This design was run with a modified .lib file in place of the original IHP SG13G2 PDK's. Gate delays, capacitances and power were changed (see the excerpt below), so these are not the results of the original IHP SG13G2. The PDK's .lef, .gds and wire RC files are unchanged.

File: src/rtl/gray_code_generator.sv
// Free-running 3-bit Gray code source with programmable dwell, up/down stepping,
// load, start/stop, consumer back-pressure and a wrap pulse; all outputs registered.
module gray_code_generator #(
   parameter int HOLD_CYCLES = 4
) (
   input  logic       clk,
   input  logic       rst_n,
   input  logic       start,
   input  logic       stop,
   input  logic       dir,
   input  logic       load,
   input  logic [2:0] load_val,
   input  logic       ready,
   output logic       w,
   output logic       x,
   output logic       y,
   output logic       valid,
   output logic       wrap
);

   localparam int DW = (HOLD_CYCLES > 1) ? $clog2(HOLD_CYCLES) : 1;
   localparam logic [DW-1:0] DWELL_LAST = DW'(HOLD_CYCLES - 1);

   typedef enum logic {IDLE = 1'b0, RUN = 1'b1} state_t;

   state_t          state, state_nxt;
   logic [2:0]      bin, bin_nxt;
   logic [DW-1:0]   dwell, dwell_nxt;
   logic            wrap_nxt;
   logic [2:0]      gray_nxt;
   logic            valid_nxt;

   always_ff @(posedge clk or negedge rst_n) begin
      if (!rst_n) begin
         state <= IDLE;
         bin   <= 3'd0;
         dwell <= '0;
      end else begin
         state <= state_nxt;
         bin   <= bin_nxt;
         dwell <= dwell_nxt;
      end
   end

   always_comb begin
      state_nxt = state;
      case (state)
         IDLE:    if (start && !stop) state_nxt = RUN;
         RUN:     if (stop) state_nxt = IDLE;
         default: state_nxt = IDLE;
      endcase
   end

   // Dwell survives stop/start so a resumed run finishes the interrupted hold.
   always_comb begin
      bin_nxt   = bin;
      dwell_nxt = dwell;
      wrap_nxt  = 1'b0;
      if (load) begin
         bin_nxt   = load_val;
         dwell_nxt = '0;
      end else if (state == RUN && !stop && ready) begin
         if (dwell == DWELL_LAST) begin
            dwell_nxt = '0;
            if (dir) begin
               bin_nxt  = bin + 3'd1;
               wrap_nxt = (bin == 3'd7);
            end else begin
               bin_nxt  = bin - 3'd1;
               wrap_nxt = (bin == 3'd0);
            end
         end else begin
            dwell_nxt = dwell + DW'(1);
         end
      end
   end

   always_comb begin
      gray_nxt  = {bin_nxt[2], bin_nxt[2] ^ bin_nxt[1], bin_nxt[1] ^ bin_nxt[0]};
      valid_nxt = (state_nxt == RUN);
   end

   // Outputs register the next-state view so they track bin/state on the same edge.
   always_ff @(posedge clk or negedge rst_n) begin
      if (!rst_n) begin
         w     <= 1'b0;
         x     <= 1'b0;
         y     <= 1'b0;
         valid <= 1'b0;
         wrap  <= 1'b0;
      end else begin
         {w, x, y} <= gray_nxt;
         valid     <= valid_nxt;
         wrap      <= wrap_nxt;
      end
   end

endmodule

File: config.mk
export PLATFORM = ihp-sg13g2
export DESIGN_NAME = gray_code_generator
export DESIGN_NICKNAME = d
export VERILOG_FILES = /design/src/rtl/gray_code_generator.sv
export SDC_FILE = /design/constraint.sdc
export NUM_CORES = 1
export LEC_CHECK = 0
export BUFFER_PORTS_ARGS = -buffer_cell sg13g2_buf_2
export CORE_AREA = 25 25 88 91
export CTS_CLUSTER_SIZE = 5
export DETAILED_ROUTE_END_ITERATION = 6
export DIE_AREA = 0 0 113 116
export LIB_FILES = /design/modified/sg13g2_stdcell_typ_1p20V_25C.lib
export PLACE_DENSITY = 0.41
export SLEW_MARGIN = 0
export SYNTH_ARGS = -nofsm -noshare
export SYNTH_HDL_FRONTEND = slang
export SYNTH_SLANG_ARGS = --single-unit
File: constraint.sdc
create_clock -name clk -period 1.2 [get_ports clk]
set_clock_uncertainty 0.05 [all_clocks]
set_input_delay 0.12 -clock clk [delete_from_list [all_inputs] [get_ports clk]]
set_output_delay 0.12 -clock clk [all_outputs]
set_load 0.02 [all_outputs]
File: ihp-sg13g2_excerpts/config.mk
# Some lines of ihp-sg13g2/config.mk
# The design's config.mk overrides what is set with ?=.
export DONT_USE_CELLS += \
sg13g2_lgcp_1 \
sg13g2_sighold \
sg13g2_slgcp_1 \
sg13g2_dfrbp_2
export IO_PLACER_V ?= Metal2
export IO_PLACER_H ?= Metal3
export CORE_MARGIN ?= 17.5
export PLACE_DENSITY ?= 0.65
export MIN_ROUTING_LAYER    ?= Metal2
export MAX_ROUTING_LAYER    ?= Metal5
File: ihp-sg13g2_excerpts/tech.lef
# Some lines of ihp-sg13g2/lef/sg13g2_tech.lef
LAYER Metal2
  TYPE ROUTING ;
  DIRECTION VERTICAL ;
  PITCH 0.48 ;
  WIDTH 0.20 ;
END Metal2
LAYER Metal3
  TYPE ROUTING ;
  DIRECTION HORIZONTAL ;
  PITCH 0.42 ;
  WIDTH 0.20 ;
END Metal3
LAYER Metal4
  TYPE ROUTING ;
  DIRECTION VERTICAL ;
  PITCH 0.48 ;
  WIDTH 0.20 ;
END Metal4
LAYER Metal5
  TYPE ROUTING ;
  DIRECTION HORIZONTAL ;
  PITCH 0.42 ;
  WIDTH 0.20 ;
END Metal5
# Some lines of ihp-sg13g2/lef/sg13g2_stdcell.lef
SITE CoreSite
  CLASS CORE ;
  SIZE 0.48 BY 3.78 ;
END CoreSite
File: ihp-sg13g2_excerpts/setRC.tcl
# Some lines of ihp-sg13g2/setRC.tcl
# kohm/um and pF/um, for estimates until the routed wires are extracted.
set_layer_rc -layer Metal2 -resistance 2.53519E-03 -capacitance 1.69121E-04
set_layer_rc -layer Metal3 -resistance 1.54329E-03 -capacitance 1.82832E-04
set_layer_rc -layer Metal4 -resistance 6.31424E-04 -capacitance 1.66454E-04
set_layer_rc -layer Metal5 -resistance 6.84051E-04 -capacitance 8.57431E-05
set_wire_rc -signal -resistance 2.07259E-03 -capacitance 1.73072E-04
set_wire_rc -clock -resistance 2.48603E-03 -capacitance 1.44812E-04
File: ihp-sg13g2_excerpts/modified/cells.lib
/* Modified .lib (not the original IHP SG13G2 values) */
/* Excerpt of the modified library that the flow read. Cells: for some kinds of gate, the type with
   the most instances after synthesis (run 1). Some cells of the worst setup path after layout (run
   1) are included. Some of that path's arcs have their delay table, with only the index points near
   the path's slews and loads. Where several tables fit an arc's edges, the slowest sets its delay;
   tables that set no delay on this path are left out. Further tables are examples, with their first
   few index points only. Other cells, attributes and tables are omitted. */
/* /design/modified/sg13g2_stdcell_typ_1p20V_25C.lib (modified) */
library (sg13g2_stdcell_typ_1p20V_25C) {
  delay_model : table_lookup;
  capacitive_load_unit (1,pf);
  leakage_power_unit : "1pW";
  time_unit : "1ns";
  voltage_unit : "1V";
  input_threshold_pct_fall : 50;
  input_threshold_pct_rise : 50;
  nom_voltage : 1.2;
  output_threshold_pct_fall : 50;
  output_threshold_pct_rise : 50;
  slew_lower_threshold_pct_fall : 20;
  slew_lower_threshold_pct_rise : 20;
  slew_upper_threshold_pct_fall : 80;
  slew_upper_threshold_pct_rise : 80;
  power_lut_template (POWER_7x7ds1) {
    variable_1 : input_transition_time;
    variable_2 : total_output_net_capacitance;
  }
  lu_table_template (TIMING_DELAY_7x7ds1) {
    variable_1 : input_net_transition;
    variable_2 : total_output_net_capacitance;
  }
  power_lut_template (passive_POWER_7x1ds1) {
    variable_1 : input_transition_time;
  }
  cell (sg13g2_a22oi_1) {
    area : 10.8486;
    cell_leakage_power : 191.634;
    pin (Y) {
      direction : "output";
      function : "!((A1*A2)+(B1*B2))";
      timing () {
        related_pin : "A1";
        timing_sense : negative_unate;
        timing_type : combinational;
        cell_rise (TIMING_DELAY_7x7ds1) {
          index_1 ("0.0186, 0.0966");
          index_2 ("0.001, 0.0234, 0.039");
          values ( \
            "0.0573198, 0.196683, 0.292285", \
            "0.0869497, 0.231987, 0.327985" \
          );
        }
      }
    }
    pin (A1) {
      direction : "input";
      capacitance : 0.00304154;
      rise_capacitance : 0.00301896;
      fall_capacitance : 0.00306412;
    }
    pin (A2) {
      direction : "input";
      capacitance : 0.00303378;
      rise_capacitance : 0.00308412;
      fall_capacitance : 0.00298344;
    }
    pin (B1) {
      direction : "input";
      capacitance : 0.00297711;
      rise_capacitance : 0.00311155;
      fall_capacitance : 0.00284269;
    }
    pin (B2) {
      direction : "input";
      capacitance : 0.00295508;
      rise_capacitance : 0.00301721;
      fall_capacitance : 0.00289296;
    }
  }
  cell (sg13g2_and3_1) {
    area : 12.7008;
    cell_leakage_power : 241.992;
    pin (X) {
      direction : "output";
      function : "(A*B*C)";
      timing () {
        related_pin : "A";
        timing_sense : positive_unate;
        timing_type : combinational;
        cell_rise (TIMING_DELAY_7x7ds1) {
          index_1 ("0.0186, 0.0966, 0.174");
          index_2 ("0.001, 0.0234");
          values ( \
            "0.0557382, 0.102615", \
            "0.075454, 0.122647", \
            "0.0898064, 0.137951" \
          );
        }
      }
    }
    pin (A) {
      direction : "input";
      capacitance : 0.00235822;
      rise_capacitance : 0.0023516;
      fall_capacitance : 0.00236483;
    }
    pin (B) {
      direction : "input";
      capacitance : 0.0023384;
      rise_capacitance : 0.00237757;
      fall_capacitance : 0.00229923;
    }
    pin (C) {
      direction : "input";
      capacitance : 0.00234591;
      rise_capacitance : 0.00239625;
      fall_capacitance : 0.00229557;
    }
  }
  cell (sg13g2_buf_1) {
    area : 7.2576;
    pin (X) {
      direction : "output";
      function : "A";
      timing () {
        related_pin : "A";
        timing_sense : positive_unate;
        timing_type : combinational;
        cell_fall (TIMING_DELAY_7x7ds1) {
          index_1 ("0.0186, 0.0966");
          index_2 ("0.0234, 0.039");
          values ( \
            "0.0636557, 0.0842367", \
            "0.0838602, 0.10448" \
          );
        }
      }
    }
    pin (A) {
      direction : "input";
      capacitance : 0.00224076;
      rise_capacitance : 0.0022698;
      fall_capacitance : 0.00221171;
    }
  }
  cell (sg13g2_buf_4) {
    area : 14.5152;
    cell_leakage_power : 340.728;
    pin (X) {
      direction : "output";
      function : "A";
    }
    pin (A) {
      direction : "input";
      capacitance : 0.00366513;
      rise_capacitance : 0.00382061;
      fall_capacitance : 0.00350966;
    }
  }
  cell (sg13g2_dfrbpq_1) {
    area : 48.9888;
    cell_leakage_power : 648.355;
    pin (Q) {
      direction : "output";
      function : "IQ";
      timing () {
        related_pin : "CLK";
        timing_sense : non_unate;
        timing_type : rising_edge;
        cell_rise (TIMING_DELAY_7x7ds1) {
          index_1 ("0.0186, 0.0966");
          index_2 ("0.001, 0.0234");
          values ( \
            "0.157875, 0.223772", \
            "0.195822, 0.262299" \
          );
        }
      }
    }
    pin (CLK) {
      direction : "input";
      capacitance : 0.00224344;
      rise_capacitance : 0.00240517;
      fall_capacitance : 0.00205475;
      internal_power () {
        rise_power (passive_POWER_7x1ds1) {
          index_1 ("0.0186, 0.0966, 0.174");
          values ( \
            "0.0124829, 0.0120464, 0.0120762" \
          );
        }
      }
    }
    pin (D) {
      direction : "input";
      capacitance : 0.00114989;
      rise_capacitance : 0.00114172;
      fall_capacitance : 0.00115807;
    }
    pin (RESET_B) {
      direction : "input";
      capacitance : 0.00412019;
      rise_capacitance : 0.00412824;
      fall_capacitance : 0.00411349;
    }
    ff (IQ,IQN) {
      clear : "RESET_B'";
      clocked_on : "CLK";
      next_state : "D";
    }
  }
  cell (sg13g2_inv_1) {
    area : 5.4432;
    cell_leakage_power : 126.006;
    pin (Y) {
      direction : "output";
      function : "!(A)";
      timing () {
        related_pin : "A";
        timing_sense : negative_unate;
        timing_type : combinational;
        cell_rise (TIMING_DELAY_7x7ds1) {
          index_1 ("0.0186, 0.0966");
          index_2 ("0.001, 0.0234");
          values ( \
            "0.0117219, 0.0483912", \
            "0.022705, 0.072606" \
          );
        }
      }
    }
    pin (A) {
      direction : "input";
      capacitance : 0.00309685;
      rise_capacitance : 0.00315274;
      fall_capacitance : 0.00304097;
    }
  }
  cell (sg13g2_mux2_1) {
    area : 18.144;
    cell_leakage_power : 317.777;
    pin (X) {
      direction : "output";
      function : "(!S*A0)+(S*A1)";
      timing () {
        related_pin : "A0";
        timing_sense : positive_unate;
        timing_type : combinational;
        cell_rise (TIMING_DELAY_7x7ds1) {
          index_1 ("0.0186, 0.0966, 0.174");
          index_2 ("0.001, 0.0234, 0.039");
          values ( \
            "0.0660981, 0.125182, 0.16232", \
            "0.0958103, 0.155173, 0.192392", \
            "0.116029, 0.176139, 0.213477" \
          );
        }
      }
    }
    pin (A0) {
      direction : "input";
      capacitance : 0.00275274;
      rise_capacitance : 0.00279478;
      fall_capacitance : 0.0027107;
    }
    pin (A1) {
      direction : "input";
      capacitance : 0.00285576;
      rise_capacitance : 0.00289763;
      fall_capacitance : 0.0028139;
    }
    pin (S) {
      direction : "input";
      capacitance : 0.00499981;
      rise_capacitance : 0.00504562;
      fall_capacitance : 0.00495399;
    }
  }
  cell (sg13g2_nand2_1) {
    area : 7.2576;
    cell_leakage_power : 169.803;
    pin (Y) {
      direction : "output";
      function : "!(A*B)";
    }
    pin (A) {
      direction : "input";
      capacitance : 0.0024819;
      rise_capacitance : 0.00251777;
      fall_capacitance : 0.00244603;
    }
    pin (B) {
      direction : "input";
      capacitance : 0.00256118;
      rise_capacitance : 0.00266259;
      fall_capacitance : 0.00245977;
    }
  }
  cell (sg13g2_nand3b_1) {
    area : 12.7008;
    pin (Y) {
      direction : "output";
      function : "!(!A_N*B*C)";
      timing () {
        related_pin : "C";
        timing_sense : negative_unate;
        timing_type : combinational;
        cell_fall (TIMING_DELAY_7x7ds1) {
          index_1 ("0.0186, 0.0966");
          index_2 ("0.001, 0.0234");
          values ( \
            "0.05903, 0.192385", \
            "0.0835173, 0.222412" \
          );
        }
      }
    }
    pin (A_N) {
      direction : "input";
      capacitance : 0.0019114;
      rise_capacitance : 0.00193717;
      fall_capacitance : 0.00188563;
    }
    pin (B) {
      direction : "input";
      capacitance : 0.00255686;
      rise_capacitance : 0.00264776;
      fall_capacitance : 0.00246595;
    }
    pin (C) {
      direction : "input";
      capacitance : 0.00257126;
      rise_capacitance : 0.00267559;
      fall_capacitance : 0.00246694;
    }
  }
  cell (sg13g2_nor2_1) {
    area : 7.2576;
    cell_leakage_power : 87.0697;
    pin (Y) {
      direction : "output";
      function : "!(A+B)";
      internal_power () {
        related_pin : "B";
        rise_power (POWER_7x7ds1) {
          index_1 ("0.0186, 0.0966, 0.174");
          index_2 ("0.001, 0.0234, 0.039");
          values ( \
            "0.00311319, 0.00369548, 0.00369898", \
            "0.00299693, 0.00334247, 0.00339197", \
            "0.00321169, 0.00331164, 0.00333818" \
          );
        }
      }
    }
    pin (A) {
      direction : "input";
      capacitance : 0.00288865;
      rise_capacitance : 0.00286157;
      fall_capacitance : 0.00291572;
    }
    pin (B) {
      direction : "input";
      capacitance : 0.00277311;
      rise_capacitance : 0.00284313;
      fall_capacitance : 0.00270307;
    }
  }
  cell (sg13g2_nor3_2) {
    area : 16.3296;
    pin (Y) {
      direction : "output";
      function : "!(A+B+C)";
      timing () {
        related_pin : "A";
        timing_sense : negative_unate;
        timing_type : combinational;
        cell_rise (TIMING_DELAY_7x7ds1) {
          index_1 ("0.0186, 0.0966");
          index_2 ("0.001, 0.0468");
          values ( \
            "0.0579509, 0.227846", \
            "0.078759, 0.250553" \
          );
        }
      }
    }
    pin (A) {
      direction : "input";
      capacitance : 0.00547171;
      rise_capacitance : 0.00540921;
      fall_capacitance : 0.0055342;
    }
    pin (B) {
      direction : "input";
      capacitance : 0.00546421;
      rise_capacitance : 0.00546264;
      fall_capacitance : 0.00546577;
    }
    pin (C) {
      direction : "input";
      capacitance : 0.00529326;
      rise_capacitance : 0.00545599;
      fall_capacitance : 0.00513051;
    }
  }
  cell (sg13g2_o21ai_1) {
    area : 9.072;
    cell_leakage_power : 126.64;
    pin (Y) {
      direction : "output";
      function : "!((A1+A2)*B1)";
      timing () {
        related_pin : "A2";
        timing_sense : negative_unate;
        timing_type : combinational;
        cell_rise (TIMING_DELAY_7x7ds1) {
          index_1 ("0.0186, 0.0966");
          index_2 ("0.001, 0.0234");
          values ( \
            "0.0561444, 0.207709", \
            "0.0843815, 0.241912" \
          );
        }
      }
    }
    pin (A1) {
      direction : "input";
      capacitance : 0.00360756;
      rise_capacitance : 0.00370667;
      fall_capacitance : 0.00350844;
    }
    pin (A2) {
      direction : "input";
      capacitance : 0.00357444;
      rise_capacitance : 0.00377447;
      fall_capacitance : 0.00337442;
    }
    pin (B1) {
      direction : "input";
      capacitance : 0.0034343;
      rise_capacitance : 0.00353059;
      fall_capacitance : 0.00333801;
    }
  }
  cell (sg13g2_xnor2_1) {
    area : 14.5152;
    cell_leakage_power : 338.895;
    pin (Y) {
      direction : "output";
      function : "!(A^B)";
      timing () {
        related_pin : "B";
        timing_sense : non_unate;
        timing_type : combinational;
        cell_fall (TIMING_DELAY_7x7ds1) {
          index_1 ("0.0186, 0.0966, 0.174");
          index_2 ("0.001, 0.0234, 0.039");
          values ( \
            "0.0271175, 0.0890806, 0.130701", \
            "0.0438949, 0.112819, 0.154994", \
            "0.0541599, 0.133043, 0.177176" \
          );
        }
      }
      internal_power () {
        related_pin : "B";
        rise_power (POWER_7x7ds1) {
          index_1 ("0.0186, 0.0966");
          index_2 ("0.001, 0.0234, 0.039");
          values ( \
            "0.00843194, 0.0083969, 0.0082056", \
            "0.00807452, 0.00824163, 0.00820102" \
          );
        }
      }
    }
    pin (A) {
      direction : "input";
      capacitance : 0.0059591;
      rise_capacitance : 0.00599428;
      fall_capacitance : 0.00592392;
    }
    pin (B) {
      direction : "input";
      capacitance : 0.00539361;
      rise_capacitance : 0.00541619;
      fall_capacitance : 0.00537103;
    }
  }
  cell (sg13g2_xor2_1) {
    area : 14.5152;
    pin (X) {
      direction : "output";
      function : "(A^B)";
      timing () {
        related_pin : "A";
        timing_sense : positive_unate;
        timing_type : combinational;
        when : "!B";
        cell_rise (TIMING_DELAY_7x7ds1) {
          index_1 ("0.174, 0.3294");
          index_2 ("0.001, 0.0234");
          values ( \
            "0.0868478, 0.17297", \
            "0.110717, 0.196366" \
          );
        }
      }
    }
    pin (A) {
      direction : "input";
      capacitance : 0.00608999;
      rise_capacitance : 0.00616247;
      fall_capacitance : 0.00601749;
    }
    pin (B) {
      direction : "input";
      capacitance : 0.00544375;
      rise_capacitance : 0.00552978;
      fall_capacitance : 0.00535772;
    }
  }
}
The following results are with the modified .lib, not the original.
# Yosys cells after proc, flatten, opt, wreduce, memory -nomap -nowiden
# Cells that the tools add are included.
# op_classes
n_addsub,3
eq_ne,2
mux,14
bitwise_logic,3
reduce_logical,6
# op_table
op,n
two-way mux 3 bit,4
two-way mux 1 bit,6
two-way mux 2 bit,3
"adder 3 x 1 -> 3 bit, second input constant",1
"== test 3 bit, second input constant",1
logical AND 1 bit,3
logical NOT 3 bit,1
"subtractor 3 x 1 -> 3 bit, second input constant",1
"adder 2 x 1 -> 2 bit, second input constant",1
"== test 2 bit, second input constant",1
case mux 1 bit (2 select lines),1
nonzero test 2 bit,1
bitwise XOR 1 bit,2
logical NOT 1 bit,1
NOT 1 bit,1
# totals
register_bits,10
input_bits,10
output_inout_bits,5
word_cells,35

# Logic depth before layout (Yosys ltp)
# Gate-level depths: netlist (run 1).
# logic_depth
ltp_word,6
mapped_depth,6

# Worst setup path before layout (run 1)
# Ideal clock, no wire load.
# synth_timing
path_type,reg-to-reg
start,"register, netlist name valid"
end,register x
setup_ns,0.121
arrival_time_ns,0.730
required_time_ns,1.029
path_slack_ns,0.299
stages_incl_launch_ff,7
n_path_buf,1
synth_period_minus_slack_ns,0.901
path_cell_list,dfrbpq_1 nand3b_1 buf_4 nor3_2 xnor2_1 o21ai_1 xor2_1
# synth_rtl
element,line,source
end signal: assignment,92,"{w, x, y} <= gray_nxt;"
end: declaration,15,"output logic x,"

# Use of the excerpt's cells after synthesis (run 1)
# synth_cells_by_type
cell_type,n,total_area_um2
dfrbpq_1,9,440.9
nor2_1,8,58.1
xnor2_1,4,58.1
o21ai_1,4,36.3
xor2_1,3,43.5
nand2_1,3,21.8
nor3_2,2,32.7
buf_4,2,29.0
nand3b_1,2,25.4
mux2_1,1,18.1
and3_1,1,12.7
a22oi_1,1,10.8
inv_1,1,5.4
types not in the excerpt (6),6,68.9
total,47,861.8

# Worst setup path after layout (run 1), arc by arc
# With extracted wires. A load is pins plus wire; the timer also models wire resistance, so a delay can differ from the table's value at that load.
# layout_path_start
path_type,reg-to-reg
launch_clock_arrival_ns,0.0887
# layout_path_arcs
cell_type,arc,edges,wire_delay_in_ns,input_transition_ns,fanout,load_cap_pF,arc_delay_ns,out_arrival_ns
dfrbpq_1,CLK->Q,rise->rise,0.0000,0.0320,3,0.0106,0.1928,0.2814
nand3b_1,C->Y,rise->fall,0.0001,0.0530,1,0.0038,0.0866,0.3681
buf_1,A->X,fall->fall,0.0000,0.0580,6,0.0341,0.0876,0.4557
nor3_2,A->Y,fall->rise,0.0007,0.0656,1,0.0062,0.0899,0.5462
xnor2_1,B->Y,rise->fall,0.0001,0.0662,1,0.0038,0.0458,0.5920
o21ai_1,A2->Y,fall->rise,0.0000,0.0314,3,0.0182,0.1780,0.7700
xor2_1,A->X,rise->rise,0.0002,0.1995,1,0.0019,0.0943,0.8646
# layout_path_end
arrival_time_ns,0.8646
required_time_ns,1.1161
path_slack_ns,0.2516

The following results are with the modified .lib, not the original.
==> run summary, run 1 <==
Status: finished clean
Core area: 4010 um^2
Max-slew headroom: 92.04%
Nets: 77
Commonest cells in the netlist: dfrbpq_1 (9), nor2_1 (8), o21ai_1 (4), xnor2_1 (4)
Die Y: 116 um
Tcrit/Tclk final: 79.04%
Die width: 113 um
Global placer's final weighted congestion: 0.5120
Ranking of synthesized cells by area: dfrbpq_1 (51%), nor2_1 (6.7%), xnor2_1 (6.7%)
Initial core utilization: 21.49%
Initial antenna violation count: 0
Largest net degree at the start of global routing: 9
Critical setup path kind: reg -> reg
Post-DP HPWL: 1355 um
Slowest cell delay on critical path: 0.19 ns
Routed vias: 380
Count of warnings emitted by yosys: 1
# Max-Cap Violations: 0
Mean post-synth cell area: 18.34 um^2
GRT Util Overall: 2.027%
Metal4 wire len: 0 um
# rows: 17
ANT nets after route: 0
Setup violators final: 0
Fin crit period: 0.9485 ns
R2R depth: 6
Setup bufs post-CTS: 0
CP Data Required Time: 1.12 ns
PD cells: 746.9 nW/um^2
RSZ-0062 raised after global routing: false
# DRC: 0
CTS tree: built
Global-route wire length before repair: 2757 um
Fraction of layout cells with a size suffix above 1: 30.30%
Clock-pin slew on the worst setup and hold paths: 0.03 ns
TAP cells: 0
WP depth: 6
Post-CTS sizing: 0
CTS sink count: 9
Tot Pwr: 758.9 uW
Post-DP Area: 981.6 um^2
GR Overflow Total: 0
Type of the tightest min-delay check: in -> reg
Routed wire per std cell: 25.45 um
Crit-path slowest cell: dfrbpq_1
Vias in the first global route: 424
Least-Margin Pin Slew: 0.1995 ns
Metal2 WL: 865 um
Most common cell in the synthesized netlist: dfrbpq_1
Final instance area: 1016 um^2
First-pass DRT Iterations: 2
Post-synthesis sequential area ratio: 51.16%
Hold_sp: stop
RR Endpoint: y
WP data arrival: 0.86 ns
DRT iter0 DRCs: 19
Die area: 13,110 um^2
Critical Path End Type: register
Area grow syn2layout: 17.89%
Hold buffer count at CTS: 0
Mapped Nets: 57
Clock root cell: buf_2
CP Buf/Inv Count: 1
Flop and latch count out of synthesis: 9
Slew Viols, Final: 0
Critical path's top delay family: flip-flops
Hold depth: 2
Clk buf depth: 2
N_diodes: 0
Predominant post-synthesis flop cell: dfrbpq_1
Post-synth top area cell: dfrbpq_1
Final hold violations: 0
Flop-to-flop setup slack: 0.25 ns
Post-Synthesis Cells: 47
Count of cell types in the netlist: 19
Hold worst-path end: valid
Startpoint Class: register
IO Count: 15
VDD IR max: 2359 uV
FMAX: 1054 MHz
Leakage power: 0.3686 uW
Inserted Clock Buffers: 3
Buffers on Ports: 14
Detailed Route WL: 1680 um
FF-to-FF Start: valid
CP Cell Sequence: nand3b_1 -> buf_1 -> nor3_2 -> xnor2_1 -> o21ai_1 -> xor2_1
Top-area cell type share of the netlist area: 51.16%
Hold Slack: 0.06762 ns
Clock Latency Late Sink: 0.09 ns
Wire length on Metal3: 815 um
Synth Cell Area: 861.8 um^2
Setup TNS: 0 ns
Mean number of vias per cell: 5.758
Max-fanout violation count: 0
Htree depth: 1
Worst-path fanout max: 6
==> state kept, by name, summed over array words and instances (netlist names) <==
name,flops
bin,3
dwell,2
valid,1
wrap,1
x,1
y,1
==> cell usage in the layout, fill, tap and decap left out <==
master	synthesis	routed
buf_2	0	17
dfrbpq_1	9	9
nor2_1	8	8
xnor2_1	4	4
o21ai_1	4	4
buf_1	0	4
nand2_1	3	3
xor2_1	3	3
nand3b_1	2	2
nor3_2	2	2
inv_1	1	1
nand2b_1	1	1
nor4_2	1	1
nor2b_1	1	1
and2_1	1	1
a21oi_1	1	1
mux2_1	1	1
a22oi_1	1	1
and3_1	1	1
nor4_1	1	1
==> kinds of logic (layout without fill, tap and decap cells) <==
logic type	after synthesis	in the layout	share of synthesized area (%)
flops	9	9	51.16
compound gates	6	6	6.522
mux	1	1	2.105
simple gates	21	21	24.42
buf+inv	3	22	4.000
xor+xnor	7	7	11.79
==> metrics by stage <==
stage / cells / utilization (%) / worst slack [ns]
2_1_floorplan: 47 / - / 0.2989
6_report: 66 / 25.34 / 0.2515
3_5_place_dp: 62 / 24.48 / 0.2578
4_1_cts: 66 / 25.34 / 0.2442
5_1_grt: 66 / 25.34 / 0.1651
3_3_place_gp: 62 / 24.48 / 0.2423
==> per-layer routing <==
metal / vias to the layer above / track usage [%] / share of wire (%)
Metal1: 201 / - / -
Metal2: 179 / 4.923 / 51
Metal3: 0 / 3.331 / 49
Metal4: 0 / 0 / 0
Metal5: - / 0 / 0
==> how the worst max path moves through the flow <==
| stage | start | to | slack (ns) |
|---|---|---|---|
| floorplan | valid | x | 0.30 |
| global placement | valid | y | 0.24 |
| detailed placement | valid | y | 0.26 |
| CTS | valid | y | 0.24 |
| global route | valid | y | 0.17 |
| finish | valid | y | 0.25 |
==> area by class of cell <==
class	count	area (um^2)
clock buffer	4	34.47
fill	289	2994
inverter	1	5.443
multi-input combinational	35	386.5
sequential	9	440.9
timing repair buffer	17	148.8
==> report_power, final <==
part | switching, uW | internal [uW]
registers | 12.1 | 487
clock network | 60.7 | 100
logic | 40.8 | 57.6
No activity file was read; power rests on OpenSTA's default activity.
==> run 2, diff against run 1 <==
==> constraint.sdc (replaced) <==
create_clock -name clk -period 1 [get_ports clk]
set_clock_uncertainty 0.05 [all_clocks]
set_input_delay 0.1 -clock clk [delete_from_list [all_inputs] [get_ports clk]]
set_output_delay 0.1 -clock clk [all_outputs]
set_load 0.02 [all_outputs]
The following results are with the modified .lib, not the original.
==> run summary, run 2 (synthesis results as in run 1) <==
Clock-pin slew on the worst setup and hold paths: 0.03 ns
# rows: 17
Vias in the first global route: 421
Comb pwr share: 13.1%
Commonest non-fill, non-tap cells in the layout: buf_2 (17), nor2_1 (8), dfrbpq_1 (8), buf_1 (5)
Fin crit period: 0.8846 ns
Power Internal: 777.5 uW
CTS tree: built
Largest net degree at the start of global routing: 9
DRT iter0 DRCs: 15
Biggest register: bin
Metal4 wire len: 0 um
Placed Instances: 63
FF-to-FF Start: valid
Inserted Clock Buffers: 3
WP data arrival: 0.81 ns
Final instance area: 1025 um^2
Hold_sp: stop
CTS sink count: 9
Fraction of layout cells with a size suffix above 1: 31.34%
# Max-Cap Violations: 0
Commonest non-fill, non-tap cell in the layout: buf_2
Post-DP HPWL: 1345 um
Max-fanout violation count: 0
# DRC: 0
Biggest registers after layout: bin (3), dwell (2)
Setup TNS: 0 ns
Non-Filler Instances: 67
GR Overflow Total: 0
Metal2 WL: 811 um
Detailed Route WL: 1595 um
Sequential power share: 66.0%
RSZ-0062 raised after global routing: false
GR Layer Usage Metal4: 0%
Clk buf depth: 2
Nets: 78
Hold Slack: 0.05326 ns
Least-Margin Pin Slew: 0.1358 ns
Type of the tightest min-delay check: in -> reg
Hold depth: 2
Initial antenna violation count: 0
Worst-path fanout max: 6
Buffers on Ports: 14
Post-DP Area: 988.8 um^2
Core area: 4010 um^2
Critical Path End Type: register
Area grow syn2layout: 18.95%
PD cells: 887.6 nW/um^2
VDD IR max: 1224 uV
Die area: 13,110 um^2
First-pass DRT Iterations: 2
Routed wire per std cell: 23.81 um
Routed vias: 365
TAP cells: 0
Die Y: 116 um
Global-route wire length before repair: 2692 um
Initial core utilization: 21.49%
Clock root cell: buf_2
Final hold violations: 0
Htree depth: 1
GRT Util Overall: 1.965%
R2R depth: 6
Max FFs per register: 3
Net Switching: 132.1 uW
GRT Metal2 Usage: 4.641%
Tcrit/Tclk final: 88.46%
Max-slew headroom: 94.58%
Gr busiest metal: Metal2
Clock Latency Late Sink: 0.09 ns
RR Endpoint: y
CP Data Required Time: 0.92 ns
FMAX: 1131 MHz
Hold worst-path end: valid
Critical setup path kind: reg -> reg
N_diodes: 0
Slew Viols, Final: 0
Leakage power: 0.3649 uW
Status: finished clean
Clock power frac: 20.8%
Global placer's final weighted congestion: 0.5115
IO Count: 15
Mean number of vias per cell: 5.448
Wire length on Metal3: 783 um
Setup violators final: 0
Flop-to-flop setup slack: 0.12 ns
Startpoint Class: register
ANT nets after route: 0
Global Route Metal3 Usage: 3.331%
Sw Share: 14.52%
Die width: 113 um
==> run 2: power groups by stage <==
stage	clock, uW	sequential [uW]	combinational [uW]
after floorplan	0	614	55.2
after global placement	0	604	122
after detailed placement	0	603	121
after CTS	193	600	122
after global routing	207	604	131
final	189	601	120
==> run 2: cell type report <==
class                      count  area (um^2)
clock buffer                   4        34.47
fill                         292         2985
inverter                       1        5.443
multi-input combinational     35        386.5
sequential                     9        442.7
timing repair buffer          18        156.0
==> run 2: critical path, stage by stage (launching register included) <==
cell	delay, ns
dfrbpq_1	0.19
nand3b_1	0.09
buf_1	0.09
nor2_1	0.09
xnor2_1	0.05
o21ai_1	0.13
xor2_1	0.08
==> run 2: routing by layer <==
metal	vias up	part of all wire [%]
Metal1	204	-
Metal2	161	51
Metal4	0	0
Metal3	0	49
Metal5	-	0
==> run 2: worst max-delay path by stage <==
stage	slack, ns	from	to	cells after the start
finish	0.12	valid	y	6
global route	0.01	valid	x	6
CTS	0.07	bin[0]	x	5
detailed placement	0.08	bin[0]	x	5
global placement	0.07	bin[0]	x	5
floorplan	0.1	valid	x	6
==> run 2: timing repair <==
| action | 4_1_cts | 5_1_grt |
|---|---|---|
| resized for setup | 0 | 1 |
| setup buffers | 0 | 0 |
| endpoints found under the setup margin | 0 | 1 |
| hold buffers | 0 | 0 |
==> run 2: through the flow <==
step | total power [uW] | setup slack, ns | util (%)
6_report | 909.9 | 0.1154 | 25.57
5_1_grt | 941.3 | 0.009985 | 25.57
3_3_place_gp | 725.8 | 0.06851 | 24.66
4_1_cts | 914.5 | 0.06589 | 25.52
3_5_place_dp | 724.7 | 0.08408 | 24.66
2_1_floorplan | 668.8 | 0.09891 | -
==> run 3, diff against run 2 <==
--- a/config.mk
+++ b/config.mk
@@ -12,6 +12,7 @@
 export DIE_AREA = 0 0 113 116
 export LIB_FILES = /design/modified/sg13g2_stdcell_typ_1p20V_25C.lib
 export PLACE_DENSITY = 0.41
+export REMOVE_ABC_BUFFERS = 1
 export SLEW_MARGIN = 0
 export SYNTH_ARGS = -nofsm -noshare
 export SYNTH_HDL_FRONTEND = slang
The following results are with the modified .lib, not the original.
==> run summary, run 3 (synthesis results as in run 1) <==
DRT iter0 DRCs: 7
Comb pwr share: 13.2%
Global Route Metal3 Usage: 3.247%
Initial core utilization: 21.49%
Least-Margin Pin Slew: 0.1746 ns
Flop-to-flop setup slack: 0.08 ns
GRT Util Overall: 1.863%
Leakage power: 0.3649 uW
VDD IR max: 4922 uV
Setup violators final: 0
# Max-Cap Violations: 0
RR Endpoint: x
Largest net degree at the start of global routing: 7
Die area: 13,110 um^2
Slew Viols, Final: 0
Routed vias: 342
Clock Latency Late Sink: 0.09 ns
Hold buffer count at CTS: 0
Crit path launch: valid
CTS tree: built
Post-DP HPWL: 1356 um
Final hold violations: 0
Routed wire per std cell: 24.81 um
Sw Share: 14.58%
Max-slew headroom: 93.04%
Commonest non-fill, non-tap cells in the layout: buf_2 (18), nor2_1 (8), dfrbpq_1 (8)
Setup ws final: 0.07955 ns
Nets: 78
Clk buf depth: 2
Startpoint Class: register
Max FFs per register: 3
N_diodes: 0
Vias in the first global route: 387
R2R depth: 6
Tcrit/Tclk final: 92.05%
Htree depth: 1
GRT Metal2 Usage: 4.290%
Clock-pin slew on the worst setup and hold paths: 0.03 ns
WP data arrival: 0.83 ns
Worst-path fanout max: 6
Die Y: 116 um
IO Count: 15
Buffers on Ports: 14
Fin crit period: 0.9205 ns
Fraction of layout cells with a size suffix above 1: 32.84%
FMAX: 1086 MHz
Area grow syn2layout: 19.16%
TAP cells: 0
Power Internal: 778.6 uW
FF-to-FF Start: valid
CP Data Required Time: 0.91 ns
Inserted Clock Buffers: 3
Clock root cell: buf_2
Type of the tightest min-delay check: in -> reg
Placed Instances: 62
# rows: 17
RSZ-0062 raised after global routing: false
ANT nets after route: 0
Gr busiest metal: Metal2
# DRC: 0
Crit path capture: x
Max-fanout violation count: 0
Critical Path End Type: register
Critical setup path kind: reg -> reg
GR Overflow Total: 0
Global-route wire length before repair: 2548 um
Global placer's final weighted congestion: 0.4815
Initial antenna violation count: 0
Biggest register: bin
PD cells: 888.0 nW/um^2
Sequential power share: 65.9%
Core area: 4010 um^2
Commonest non-fill, non-tap cell in the layout: buf_2
GR Layer Usage Metal4: 0%
Hold_sp: stop
Net Switching: 133.0 uW
Worst slack at placement: 0.06421 ns
Non-Filler Instances: 67
First-pass DRT Iterations: 2
Clock power frac: 20.8%
Detailed Route WL: 1662 um
CTS sink count: 9
Die width: 113 um
Status: finished clean
Mean number of vias per cell: 5.104
Hold Slack: 0.04822 ns
Biggest registers after layout: bin (3), dwell (2)
[run 3: cell count changes in the layout (fill, tap and decap cells not counted)]
cell / change
buf_1: -1
buf_2: +1
[run 3: final cells by class]
type	instances	area [um^2]
Sequential cell	9	442.7
Multi-Input combinational cell	35	386.5
Fill cell	296	2983
Inverter	1	5.443
Timing Repair Buffer	18	157.9
Clock buffer	4	34.47
[run 3: worst min path at each step]
stage,end,cells past startpoint
global route,valid,2
finish,valid,2
global placement,valid,2
detailed placement,valid,2
CTS,valid,2
floorplan,dwell[0],1
[run 3: metrics by stage]
stage / setup TNS (ns) / cell area [um^2] / utilization (%) / power [uW]
finish: 0 / 1027 / 25.61 / 911.9
global route: 0 / 1027 / 25.61 / 948.1
CTS: 0 / 1016 / 25.34 / 918.2
detailed placement: 0 / 981.6 / 24.48 / 725.1
global placement: 0 / 981.6 / 24.48 / 726.9
floorplan: -0.03866 / 832.8 / - / 661.2
[run 3: repair_timing]
action                                  in CTS  in global routing
endpoints found under the hold margin        0                  0
endpoints found under the setup margin       0                  2
gates resized for setup                      0                  1
setup buffers                                0                  1
[run 3: routing by layer]
metal	up-vias	wire (um)	part of all wire, %
Metal3	0	749	45
Metal1	203	-	-
Metal4	0	0	0
Metal2	139	913	55
Metal5	-	0	0
[run 3: power by group through the flow]
stage | Clock (uW) | Sequential [uW] | Combinational, uW
finish | 190 | 601 | 121
global placement | 0 | 605 | 122
global route | 211 | 604 | 133
floorplan | 0 | 614 | 47.7
CTS | 197 | 600 | 121
detailed placement | 0 | 605 | 120
[run 3: critical path, cell delays in order (launching register included)]
cell and delay (ns):
dfrbpq_1 0.19, nand3b_1 0.08, buf_1 0.08, nor3_2 0.09, xnor2_1 0.05, o21ai_1 0.16
xor2_1 0.09
